$ cat src/rtl/qcs_fir_iq_filt_if.sv
// I/Q stream bundle for qcs_fir_iq_filt: valid-qualified input samples and the
// filtered output samples with the saturation flag.
interface qcs_fir_iq_filt_if #(
  parameter int DW = 12
);
  logic                 data_vld;
  logic signed [DW-1:0] data_i;
  logic signed [DW-1:0] data_q;
  logic                 out_vld;
  logic signed [DW-1:0] out_i;
  logic signed [DW-1:0] out_q;
  logic                 out_sat;

  modport master (
    output data_vld, data_i, data_q,
    input  out_vld, out_i, out_q, out_sat
  );

  modport slave (
    input  data_vld, data_i, data_q,
    output out_vld, out_i, out_q, out_sat
  );
endinterface

$ cat src/rtl/qcs_fir_iq_filt.sv
// Complex-baseband FIR (shared real coefficients on I and Q) with optional
// decimation-by-2; 3-stage pipeline: tap shift, products, sum/round/saturate.
module qcs_fir_iq_filt #(
  parameter int                     DW    = 12,
  parameter int                     CW    = 10,
  parameter int                     NTAPS = 8,
  parameter logic [NTAPS*CW-1:0]    COEF  = {NTAPS{CW'(64)}},
  parameter int                     SHIFT = 9,
  parameter int                     DEC   = 1
) (
  input  logic               clk,
  input  logic               reset_n,
  qcs_fir_iq_filt_if.slave   bus
);

  localparam int PW  = DW + CW;
  localparam int AW  = DW + CW + $clog2(NTAPS);
  localparam int AW1 = AW + 1;

  localparam logic signed [AW:0]   HALF    = AW1'(1) << (SHIFT - 1);
  localparam logic signed [AW:0]   MAXV    = AW1'((2 ** (DW - 1)) - 1);
  localparam logic signed [AW:0]   MINV    = AW1'(-(2 ** (DW - 1)));
  localparam logic [DW-1:0]        MAX_OUT = {1'b0, {(DW-1){1'b1}}};
  localparam logic [DW-1:0]        MIN_OUT = {1'b1, {(DW-1){1'b0}}};

  logic signed [CW-1:0] coef   [NTAPS];
  logic signed [DW-1:0] tap_i  [NTAPS];
  logic signed [DW-1:0] tap_q  [NTAPS];
  logic signed [PW-1:0] prod_i [NTAPS];
  logic signed [PW-1:0] prod_q [NTAPS];
  logic                 vld1;
  logic                 vld2;
  logic                 phase;

  logic signed [AW-1:0] acc_i;
  logic signed [AW-1:0] acc_q;
  logic signed [AW:0]   y_i;
  logic signed [AW:0]   y_q;
  logic [DW:0]          sat_i;
  logic [DW:0]          sat_q;

  always_comb begin
    for (int unsigned k = 0; k < NTAPS; k++) begin
      coef[k] = COEF[k*CW +: CW];
    end
  end

  // Returns {clipped, value}.
  function automatic logic [DW:0] sat_fn(input logic signed [AW:0] y);
    if (y > MAXV) begin
      return {1'b1, MAX_OUT};
    end else if (y < MINV) begin
      return {1'b1, MIN_OUT};
    end else begin
      return {1'b0, y[DW-1:0]};
    end
  endfunction

  // S1: delay line advances only on accepted samples; in DEC=2 mode only the
  // odd-phase samples carry a valid token down the pipeline.
  always_ff @(posedge clk or negedge reset_n) begin
    if (!reset_n) begin
      for (int unsigned k = 0; k < NTAPS; k++) begin
        tap_i[k] <= '0;
        tap_q[k] <= '0;
      end
      vld1  <= 1'b0;
      phase <= 1'b0;
    end else begin
      vld1 <= 1'b0;
      if (bus.data_vld) begin
        tap_i[0] <= bus.data_i;
        tap_q[0] <= bus.data_q;
        for (int unsigned k = 1; k < NTAPS; k++) begin
          tap_i[k] <= tap_i[k-1];
          tap_q[k] <= tap_q[k-1];
        end
        if (DEC == 2) begin
          phase <= ~phase;
          vld1  <= phase;
        end else begin
          phase <= 1'b0;
          vld1  <= 1'b1;
        end
      end
    end
  end

  // S2: per-tap products
  always_ff @(posedge clk or negedge reset_n) begin
    if (!reset_n) begin
      for (int unsigned k = 0; k < NTAPS; k++) begin
        prod_i[k] <= '0;
        prod_q[k] <= '0;
      end
      vld2 <= 1'b0;
    end else begin
      for (int unsigned k = 0; k < NTAPS; k++) begin
        prod_i[k] <= PW'(tap_i[k]) * PW'(coef[k]);
        prod_q[k] <= PW'(tap_q[k]) * PW'(coef[k]);
      end
      vld2 <= vld1;
    end
  end

  always_comb begin
    acc_i = '0;
    acc_q = '0;
    for (int unsigned k = 0; k < NTAPS; k++) begin
      acc_i = acc_i + AW'(prod_i[k]);
      acc_q = acc_q + AW'(prod_q[k]);
    end
    y_i   = (AW1'(acc_i) + HALF) >>> SHIFT;
    y_q   = (AW1'(acc_q) + HALF) >>> SHIFT;
    sat_i = sat_fn(y_i);
    sat_q = sat_fn(y_q);
  end

  // S3: output registers hold their value between valid outputs
  always_ff @(posedge clk or negedge reset_n) begin
    if (!reset_n) begin
      bus.out_vld <= 1'b0;
      bus.out_i   <= '0;
      bus.out_q   <= '0;
      bus.out_sat <= 1'b0;
    end else begin
      bus.out_vld <= vld2;
      if (vld2) begin
        bus.out_i   <= sat_i[DW-1:0];
        bus.out_q   <= sat_q[DW-1:0];
        bus.out_sat <= sat_i[DW] | sat_q[DW];
      end else begin
        bus.out_sat <= 1'b0;
      end
    end
  end

endmodule

$ cat src/flat_wrapper.sv
// flat-port wrapper written by rule: the top's interface ports become plain ports
module qcs_fir_iq_filt_flat 
#(
  parameter int                     DW    = 12,
  parameter int                     CW    = 10,
  parameter int                     NTAPS = 8,
  parameter logic [NTAPS*CW-1:0]    COEF  = {NTAPS{CW'(64)}},
  parameter int                     SHIFT = 9,
  parameter int                     DEC   = 1
)
  (clk, reset_n, bus_data_vld, bus_data_i, bus_data_q, bus_out_vld, bus_out_i, bus_out_q, bus_out_sat);
  qcs_fir_iq_filt_if #(.DW(DW)) bus_i ();
  input  logic clk;
  input  logic reset_n;
  input wire logic [$bits(bus_i.data_vld)-1:0] bus_data_vld;
  input wire logic [$bits(bus_i.data_i)-1:0] bus_data_i;
  input wire logic [$bits(bus_i.data_q)-1:0] bus_data_q;
  output wire logic [$bits(bus_i.out_vld)-1:0] bus_out_vld;
  output wire logic [$bits(bus_i.out_i)-1:0] bus_out_i;
  output wire logic [$bits(bus_i.out_q)-1:0] bus_out_q;
  output wire logic [$bits(bus_i.out_sat)-1:0] bus_out_sat;
  assign bus_i.data_vld = bus_data_vld;
  assign bus_i.data_i = bus_data_i;
  assign bus_i.data_q = bus_data_q;
  assign bus_out_vld = bus_i.out_vld;
  assign bus_out_i = bus_i.out_i;
  assign bus_out_q = bus_i.out_q;
  assign bus_out_sat = bus_i.out_sat;
  qcs_fir_iq_filt #(.DW(DW), .CW(CW), .NTAPS(NTAPS), .COEF(COEF), .SHIFT(SHIFT), .DEC(DEC)) u_core (.clk(clk), .reset_n(reset_n), .bus(bus_i));
endmodule
$ cat config.mk
export PLATFORM = asap7
export DESIGN_NAME = qcs_fir_iq_filt_flat
export DESIGN_NICKNAME = d
export VERILOG_FILES = /design/src/rtl/qcs_fir_iq_filt_if.sv /design/src/rtl/qcs_fir_iq_filt.sv /design/src/flat_wrapper.sv
export SDC_FILE = /design/constraint.sdc
export NUM_CORES = 1
export LEC_CHECK = 0
export BUFFER_PORTS_ARGS = -buffer_cell BUFx2_ASAP7_75t_R
export CAP_MARGIN = 20
export CORE_UTILIZATION = 55
export CORNER = TC
export DETAILED_ROUTE_END_ITERATION = 10
export GPL_ROUTABILITY_DRIVEN = 0
export GPL_TIMING_DRIVEN = 0
export PLACE_DENSITY = 0.71
export SLEW_MARGIN = 20
export SYNTH_ARGS = -nofsm -noshare
export SYNTH_HDL_FRONTEND = slang
export SYNTH_SLANG_ARGS = --single-unit
$ cat constraint.sdc
# times in ps, capacitances in fF
create_clock -name clk -period 2880 [get_ports clk]
set_input_delay 288 -clock clk [delete_from_list [all_inputs] [get_ports clk]]
set_output_delay 288 -clock clk [all_outputs]
set_load 2 [all_outputs]
==> impl_results.md, run 1 <==
- Outcome: completed
- Vias in the first global route: 14442
- Final setup fails: 0
- Grt ovf: 0
- DR iter-0 viols: 482
- Initial DRT Pass Iterations: 4
- Ports: 53
- Max Slew Vio Count: 0
- Clock transition at path regs: 20 ps
- Primary FF master, synth: DFFASRHQNx1
- Final Hold Fails: 0
- Startpoint types: flop
- DR vias/cell: 6.387
- Post-synthesis register bit count: 411
- DR vias: 15533
- Setup CP Type: reg -> reg
- Setup TNS: 0 ps
- Share of cells above drive strength 1: 0.2562
- CTS resizes: 0
- Synthesized area: 287.7 sq um
- H-tree depth: 1
- Nets@finish: 2400
- First-pass GRT wire length: 7212 um
- Setup crit end kind: flop
- Tot GR Track Use: 0.08808
- Measured slew at the worst slew-check pin: 198.0 ps
- Core area: 518.1 sq um
- Warnings, synthesis: 1
- Die area: 618.6 sq um
- Initial Util: 0.5554
- Critical path peak fanout: 5
- Reg2Reg Setup Slack: 1855 ps
- CP arrival: 1099 ps
- Final wirelength: 4322 um
- Die Ht: 24.87 um
- CTS sink count: 411
- Synth Instances: 1758
- Slew HR: 0.3814
- Crit path required time: 2953 ps
- Synthesized area per cell: 0.1637 sq um
- WL per Instance: 1.777 um
- CTS hold repair buffers: 0
- Total CTS buffers: 22
- Top cells by area, synth: DFFASRHQNx1 54%, FAx1 8.9%, OA21x2 6.6%, NAND2x1 5.8%, INVx1 5.7%
- Clock skew: 10.37 ps
- IO Port Bufs: 51
- Synth unique cells: 40
- Post-synthesis sequential area ratio: 0.5415
- Std cell rows: 84
- Final ANT Viol Nets: 0
- Largest net degree at the start of global routing: 84
- Fin crit share: 0.3559
- Clock root buffer: BUFx8
- Ant diodes: 0
- Setup Fix Bufs, Post-CTS: 0
- DIE WIDTH: 24.87 um
- Area Growth Syn to Fin: 13.33%
- Share of the synthesized area in the top cell type: 0.5415
- Min Clock Period, post-route: 1025 ps
- Most area-hungry cell type in the Yosys netlist: DFFASRHQNx1
- Peak Freq: 975.5 MHz
- Clock latency on the worst-skew pair: 95 ps
- TritonCTS clock tree: built
- Most frequent cells in the layout: 411 x DFFASRHQNx1, 411 x TIEHIx1, 378 x INVx1
- MaxCap Viol Count: 0
- Clock Tree Buf Depth: 3
- Filler cells: 2599
- RSZ-0062 raised after global routing: no
- Worst Hold Class: reg -> reg
- Drt drc: 0
- Async SR Flop Fraction: 1.000
- Post-DP HPWL: 3381 um
routing by layer:
metal	wire length, um	track usage
M6	0	0
M5	55	0.01086
M3	2106	0.1718
M4	510	0.01751
M2	1649	0.2362
M7	0	0
cells in the mapped netlist (2+ instances only):
| cell type | number |
|---|---|
| OR3x1 | 11 |
| OR5x1 | 2 |
| XNOR2x1 | 3 |
| NOR2x1 | 35 |
| OR4x1 | 9 |
| AND2x2 | 41 |
| AO31x2 | 6 |
| AOI211x1 | 4 |
| OA211x2 | 15 |
| DFFASRHQNx1 | 411 |
| XNOR2x2 | 67 |
| OA22x2 | 2 |
| INVx2 | 2 |
| OAI21x1 | 7 |
| FAx1 | 125 |
| OA21x2 | 186 |
| AO21x1 | 67 |
| AND3x1 | 9 |
| AND4x1 | 3 |
| NOR3x1 | 2 |
| OA31x2 | 6 |
| AO221x1 | 4 |
| BUFx2 | 55 |
| XOR2x2 | 44 |
| AOI21x1 | 3 |
| NAND2x1 | 190 |
| OR2x2 | 21 |
| INVx1 | 378 |
| MAJx2 | 34 |
| AO22x1 | 4 |
| OAI22x1 | 2 |
| AO211x2 | 2 |
critical path: stages (launching register included):
cell	delay (ps)
DFFASRHQNx1	57
INVx1	17
FAx1	125
FAx1	67
INVx1	20
MAJx2	31
OA21x2	28
MAJx2	30
MAJx2	31
MAJx2	30
MAJx2	32
MAJx2	31
AOI21x1	14
XOR2x2	32
FAx1	38
INVx1	19
FAx1	62
FAx1	91
XOR2x2	53
INVx1	20
OR2x2	29
OR3x1	29
AO21x1	22
OA211x2	39
XOR2x2	35
AO21x1	18
final cells by class:
cell class / count / area, sq um / area share
Sequential cell: 411 / 155.8 / 0.4778
Tie cell: 412 / 18.02 / 0.05526
Buffer: 56 / 4.155 / 0.01274
Multi-Input combinational cell: 909 / 111.0 / 0.3405
Timing Repair Buffer: 56 / 6.007 / 0.01842
Inverter: 380 / 16.65 / 0.05106
Clock inverter: 7 / 0.8748 / 0.002683
Tap cell: 168 / 4.899 / 0.01502
Clock buffer: 33 / 8.631 / 0.02647
flip-flops by register name, indices dropped and copies added (netlist names):
register	cells
u_core.vld2	1
u_core.tap_q	96
u_core.tap_i	96
u_core.prod_q	96
u_core.bus.out_i	12
u_core.prod_i	96
u_core.bus.out_vld	1
u_core.bus.out_q	12
u_core.vld1	1
stage by stage:
stage	cell area [sq um]	utilization	setup WS (ps)	std cells	hold slack [ps]
finish	326.1	0.6294	1855	2432	43.51
global route	326.1	0.6294	1817	2432	47.50
CTS	326.1	0.6294	1856	2432	45.24
detailed placement	316.6	0.6111	1864	2392	47.76
global placement	314.3	0.6067	1837	2387	47.75
floorplan	305.7	-	1931	2168	46.63
kinds of logic (layout without fill, tap and decap cells):
group / after synthesis / in the layout / synth area share
simple gates: 326 / 326 / 0.1009
buf+inv: 436 / 532 / 0.07231
compound gates: 310 / 310 / 0.1172
fa+ha+maj: 159 / 159 / 0.1042
other cells: 2 / 412 / 0.0003040
flops: 411 / 411 / 0.5415
xor+xnor: 114 / 114 / 0.06369
worst paths after layout:
path / start / endpoint / depth (start not counted)
min reg2reg: u_core.tap_i[1] / u_core.prod_i[7] / 1
max: u_core.prod_q[118] / u_core.bus.out_q[10] / 25
max reg2reg: u_core.prod_q[118] / u_core.bus.out_q[10] / 25
min: u_core.tap_i[1] / u_core.prod_i[7] / 1
max in group asynchronous: reset_n / u_core.bus.out_q[6] / 3
min in group asynchronous: reset_n / u_core.tap_q[92] / 1
Power of run 1 is left out: the tool's default activity adds up to more than one toggle a clock period on the data nets, which glitch-free logic cannot reach.
==> inputs of run 2 (changes only) <==
==> constraint.sdc (replaced) <==
# times in ps, capacitances in fF
create_clock -name clk -period 949 [get_ports clk]
set_input_delay 94.9 -clock clk [delete_from_list [all_inputs] [get_ports clk]]
set_output_delay 94.9 -clock clk [all_outputs]
set_load 2 [all_outputs]
==> run 2 against run 1 <==
Effect of this change: clock skew decreased by 0.52 ps; highest routed layer unchanged; largest cell class unchanged; hold slack got worse by 36 ps; wire length increased by 0.51%; non-clock buffer count increased by 30.
==> impl_results.md, run 2 (synthesis gave the netlist of run 1 again) <==
- Outcome: completed
- Filler cells: 2589
- Area Growth Syn to Fin: 14.27%
- Clock latency on the worst-skew pair: 95 ps
- IO Port Bufs: 51
- Grt ovf: 0
- DIE WIDTH: 24.87 um
- DR vias/cell: 6.389
- Fin crit share: 0.9790
- Total CTS buffers: 22
- First-pass GRT wire length: 7217 um
- Clock Tree Buf Depth: 3
- Share of cells above drive strength 1: 0.2672
- Die area: 618.6 sq um
- Cell Area, Placed: 316.6 sq um
- TritonCTS clock tree: built
- Max stage delay on crit path: 76 ps
- Clock transition at path regs: 17 ps
- Crit path top cell by count: MAJx2
- Startpoint types: flop
- Slowest CP cell: FAx1
- H-tree depth: 1
- Cell Chain, Critical Path: INVx2, FAx1, BUFx3, FAx1, INVx1, MAJx2, MAJx2, MAJx2, MAJx2, MAJx2, MAJx2, XNOR2x2, FAx1, FAx1, FAx1, BUFx3, AO221x1, AO211x2, OA211x2, OA31x2, MAJx2, XNOR2x1, OR5x1, OA211x2
- Initial DRT Pass Iterations: 4
- Final wirelength: 4344 um
- Measured slew at the worst slew-check pin: 194.1 ps
- Std cell rows: 84
- RSZ-0062 raised after global routing: yes
- Cell family with most CP delay: adder cells
- Worst Hold Class: in -> reg
- Final ANT Viol Nets: 0
- Initial Util: 0.5554
- Vias in the first global route: 14474
- Post-DP HPWL: 3381 um
- Final Hold Fails: 0
- Final setup fails: 0
- Peak Freq: 1076 MHz
- Nets@finish: 2430
- Crit path required time: 1036 ps
- Post-route cell area: 328.8 sq um
- Tot GR Track Use: 0.08814
- Clock skew: 9.848 ps
- Setup crit end kind: flop
- Setup CP Type: reg -> reg
- Largest net degree at the start of global routing: 84
- Die Ht: 24.87 um
- Max Slew Vio Count: 0
- DR vias: 15729
- Drt drc: 0
- Ant diodes: 0
- DR iter-0 viols: 473
- Slew HR: 0.3936
- CTS sink count: 411
- Ports: 53
- CP arrival: 1016 ps
- Critical path peak fanout: 3
- MaxCap Viol Count: 0
- Core area: 518.1 sq um
- Most frequent cells in the layout: 411 x DFFASRHQNx1, 411 x TIEHIx1, 376 x INVx1
- Worst Path Buf+Inv: 4
- Min Clock Period, post-route: 929.1 ps
- WL per Instance: 1.764 um
- Clock root buffer: BUFx8
## run 2: cell count changes in the layout (fill, tap and decap cells not counted)
cell	previous run	this run
NAND2x1	190	189
BUFx3	0	31
NAND2x2	0	1
INVx2	2	4
BUFx2	107	106
INVx1	378	376
## run 2: worst paths after layout
check	from	to	slack [ps]	cells past startpoint
min in group asynchronous	reset_n	u_core.tap_q[92]	14	2
max	u_core.prod_i[140]	u_core.bus.out_i[11]	20	24
min	bus_data_vld	u_core.vld1	8	1
max in group asynchronous	reset_n	u_core.bus.out_q[6]	726	4
min reg2reg	u_core.tap_i[1]	u_core.prod_i[7]	44	1
max reg2reg	u_core.prod_i[140]	u_core.bus.out_i[11]	20	24
## run 2: through the flow
step / TNS, ps / instances / hold slack [ps] / utilization / setup slack [ps]
5_1_grt: -47.60 / 2462 / 4.096 / 0.6347 / -17.48
3_3_place_gp: -216.2 / 2387 / 47.75 / 0.6067 / -57.91
6_report: 0 / 2462 / 7.640 / 0.6347 / 19.89
2_1_floorplan: 0 / 2168 / 46.63 / - / 0.008882
4_1_cts: -2.029 / 2440 / 6.014 / 0.6308 / -2.029
3_5_place_dp: -256.7 / 2392 / 47.76 / 0.6111 / -67.25
## run 2: repair_timing
item                                    4_1_cts  5_1_grt
pin swaps                                     7       33
hold buffers                                  1        0
resized for setup                             0        5
setup buffers                                 7       22
endpoints found under the hold margin         6        0
endpoints found under the setup margin        9        8
## run 2: cell type report
class | instances | area (sq um) | share of cell area
Timing Repair Buffer | 86 | 8.617 | 0.02621
Sequential cell | 411 | 155.8 | 0.4738
Clock buffer | 33 | 8.631 | 0.02625
Tap cell | 168 | 4.899 | 0.01490
Clock inverter | 7 | 0.8748 | 0.002661
Multi-Input combinational cell | 909 | 111.1 | 0.3379
Buffer | 56 | 4.184 | 0.01273
Tie cell | 412 | 18.02 | 0.05481
Inverter | 380 | 16.68 | 0.05073
## run 2: routing by layer
metal  GRT usage  wire [um]  share of wire
M4       0.01751        507           0.12
M6             0          0              0
M7             0          0              0
M5       0.01099         57          0.013
M3        0.1717       2130           0.49
M2        0.2364       1649           0.38
Power of run 2 is left out for the same reason.
==> inputs of run 3 (changes only) <==
--- a/config.mk
+++ b/config.mk
@@ -6,13 +6,12 @@
 export NUM_CORES = 1
 export LEC_CHECK = 0
 export BUFFER_PORTS_ARGS = -buffer_cell BUFx2_ASAP7_75t_R
-export CAP_MARGIN = 20
-export CORE_UTILIZATION = 55
+export CORE_UTILIZATION = 37
 export CORNER = TC
 export DETAILED_ROUTE_END_ITERATION = 10
 export GPL_ROUTABILITY_DRIVEN = 0
 export GPL_TIMING_DRIVEN = 0
-export PLACE_DENSITY = 0.71
+export PLACE_DENSITY = 0.51
 export SLEW_MARGIN = 20
 export SYNTH_ARGS = -nofsm -noshare
 export SYNTH_HDL_FRONTEND = slang
==> constraint.sdc (replaced) <==
# times in ps, capacitances in fF
create_clock -name clk -period 1171 [get_ports clk]
set_input_delay 117.1 -clock clk [delete_from_list [all_inputs] [get_ports clk]]
set_output_delay 117.1 -clock clk [all_outputs]
set_load 2 [all_outputs]
==> run 3 against run 2 <==
Effect of this change: fmax down 9.1%; critical path depth is 1 higher; cell area is 0.26% higher; first-iteration DRC count down 9.3%; global-route usage shrank 2.2 points.
==> impl_results.md, run 3 (synthesis gave the netlist of run 1 again) <==
- Routing usage on M2: 0.1788
- Worst Path Buf+Inv: 4
- M4 routed WL: 348 um
- CP arrival: 1097 ps
- Core Util, Final: 0.4304
- Measured slew at the worst slew-check pin: 165.8 ps
- WL per Instance: 1.887 um
- Max stage delay on crit path: 122 ps
- First-pass GRT wire length: 7655 um
- Slew HR: 0.4818
- Min Clock Period, post-route: 1023 ps
- Die Ht: 29.89 um
- Outcome: completed
- Nets@finish: 2402
- Grt ovf: 0
- Initial DRT Pass Iterations: 4
- Setup crit end kind: flop
- Cell family with most CP delay: adder cells
- GR peak layer: M2
- CTS hold repair buffers: 0
- Slowest CP cell: FAx1
- RSZ-0062 raised after global routing: no
- Peak Freq: 977.8 MHz
- Ant diodes: 0
- H-tree depth: 1
- Critical path peak fanout: 5
- WL M3: 2197 um
- Clock root buffer: BUFx8
- Ports: 53
- Place WS: 151.3 ps
- CTS sink count: 411
- DR iter-0 viols: 429
- Std cell rows: 102
- Most frequent cells in the layout: 411 x DFFASRHQNx1, 411 x TIEHIx1, 378 x INVx1
- Final wirelength: 4762 um
- IO Port Bufs: 51
- Share of cells above drive strength 1: 0.2575
- Total CTS buffers: 24
- Clock skew: 11.43 ps
- Fin crit share: 0.8733
- Worst hold slack: 21.38 ps
- Worst Hold Class: in -> async
- Setup Fix Bufs, Post-CTS: 0
- Max Slew Vio Count: 0
- M2 Wirelength: 2143 um
- Tot GR Track Use: 0.06588
- Grt M4 use: 0.01453
- Final setup fails: 0
- Largest net degree at the start of global routing: 87
- Setup CP Type: reg -> reg
- Die area: 893.2 sq um
- Final worst slack: 148.3 ps
- CTS resizes: 0
- Clock latency on the worst-skew pair: 98 ps
- DR vias/cell: 6.136
- TritonCTS clock tree: built
- M3 Usage GRT: 0.1226
- Clock Tree Buf Depth: 3
- Setup TNS: 0 ps
- DR vias: 15487
- DIE WIDTH: 29.89 um
- Vias in the first global route: 14284
- Clock transition at path regs: 17 ps
- Post-DP HPWL: 3647 um
- Final ANT Viol Nets: 0
- Area Growth Syn to Fin: 14.57%
- Startpoint types: flop
- Crit path required time: 1246 ps
- Crit path top cell by count: MAJx2
- Initial Util: 0.3757
- Filler cells: 3889
- Drt drc: 0
- Final Hold Fails: 0
- MaxCap Viol Count: 0
- Core area: 765.9 sq um
run 3: changes by cell type in the layout (fill, tap and decap cells not counted), moves of 2 or more:
cell	delta
INVx1	+2
BUFx3	-31
INVx2	-2
INVx5	+2
BUFx16f	+2
run 3: through the flow:
step / std cells / area (sq um)
6_report: 2524 / 329.7
2_1_floorplan: 2168 / 305.7
3_3_place_gp: 2475 / 316.9
3_5_place_dp: 2480 / 319.1
5_1_grt: 2524 / 329.7
4_1_cts: 2524 / 329.7
run 3: metal layers:
metal	up-vias	share of wire
M1	5624	-
M2	9257	0.45
M3	546	0.46
M4	60	0.073
M5	0	0.015
M6	0	0
M7	-	0
run 3: layout make-up:
class                   instances  area, sq um  share of cell area
clock buffers                  34        9.331             0.02830
plain buffers                  56        4.155             0.01260
flip-flops and latches        411        155.8              0.4726
well taps                     256        7.465             0.02264
inverters                     380        16.65             0.05051
clock inverters                10        1.196            0.003627
repair buffers                 56        6.007             0.01822
tie cells                     412        18.02             0.05466
multi-input cells             909        111.0              0.3368
run 3: path summary, 6_finish.rpt:
kind	from	to	slack [ps]	cells after the start
min reg2reg	u_core.tap_i[0]	u_core.prod_i[6]	43	1
min	reset_n	u_core.tap_q[91]	21	1
max	u_core.prod_q[118]	u_core.bus.out_q[10]	148	25
min in group clk	bus_data_vld	u_core.vld1	28	1
max reg2reg	u_core.prod_q[118]	u_core.bus.out_q[10]	148	25
max in group asynchronous	reset_n	u_core.bus.out_i[0]	950	3
run 3: worst reg2reg max path: cells and delay by family (launching register included):
kind | cells | stage delay (ps)
adder cells (fa/ha/maj) | 11 | 566
XOR/XNOR | 3 | 122
AO/OA/AOI/OAI | 5 | 120
buffers and inverters | 4 | 78
AND/OR/NAND/NOR | 2 | 59
flip-flops | 1 | 56
Power of run 3 is left out for the same reason.
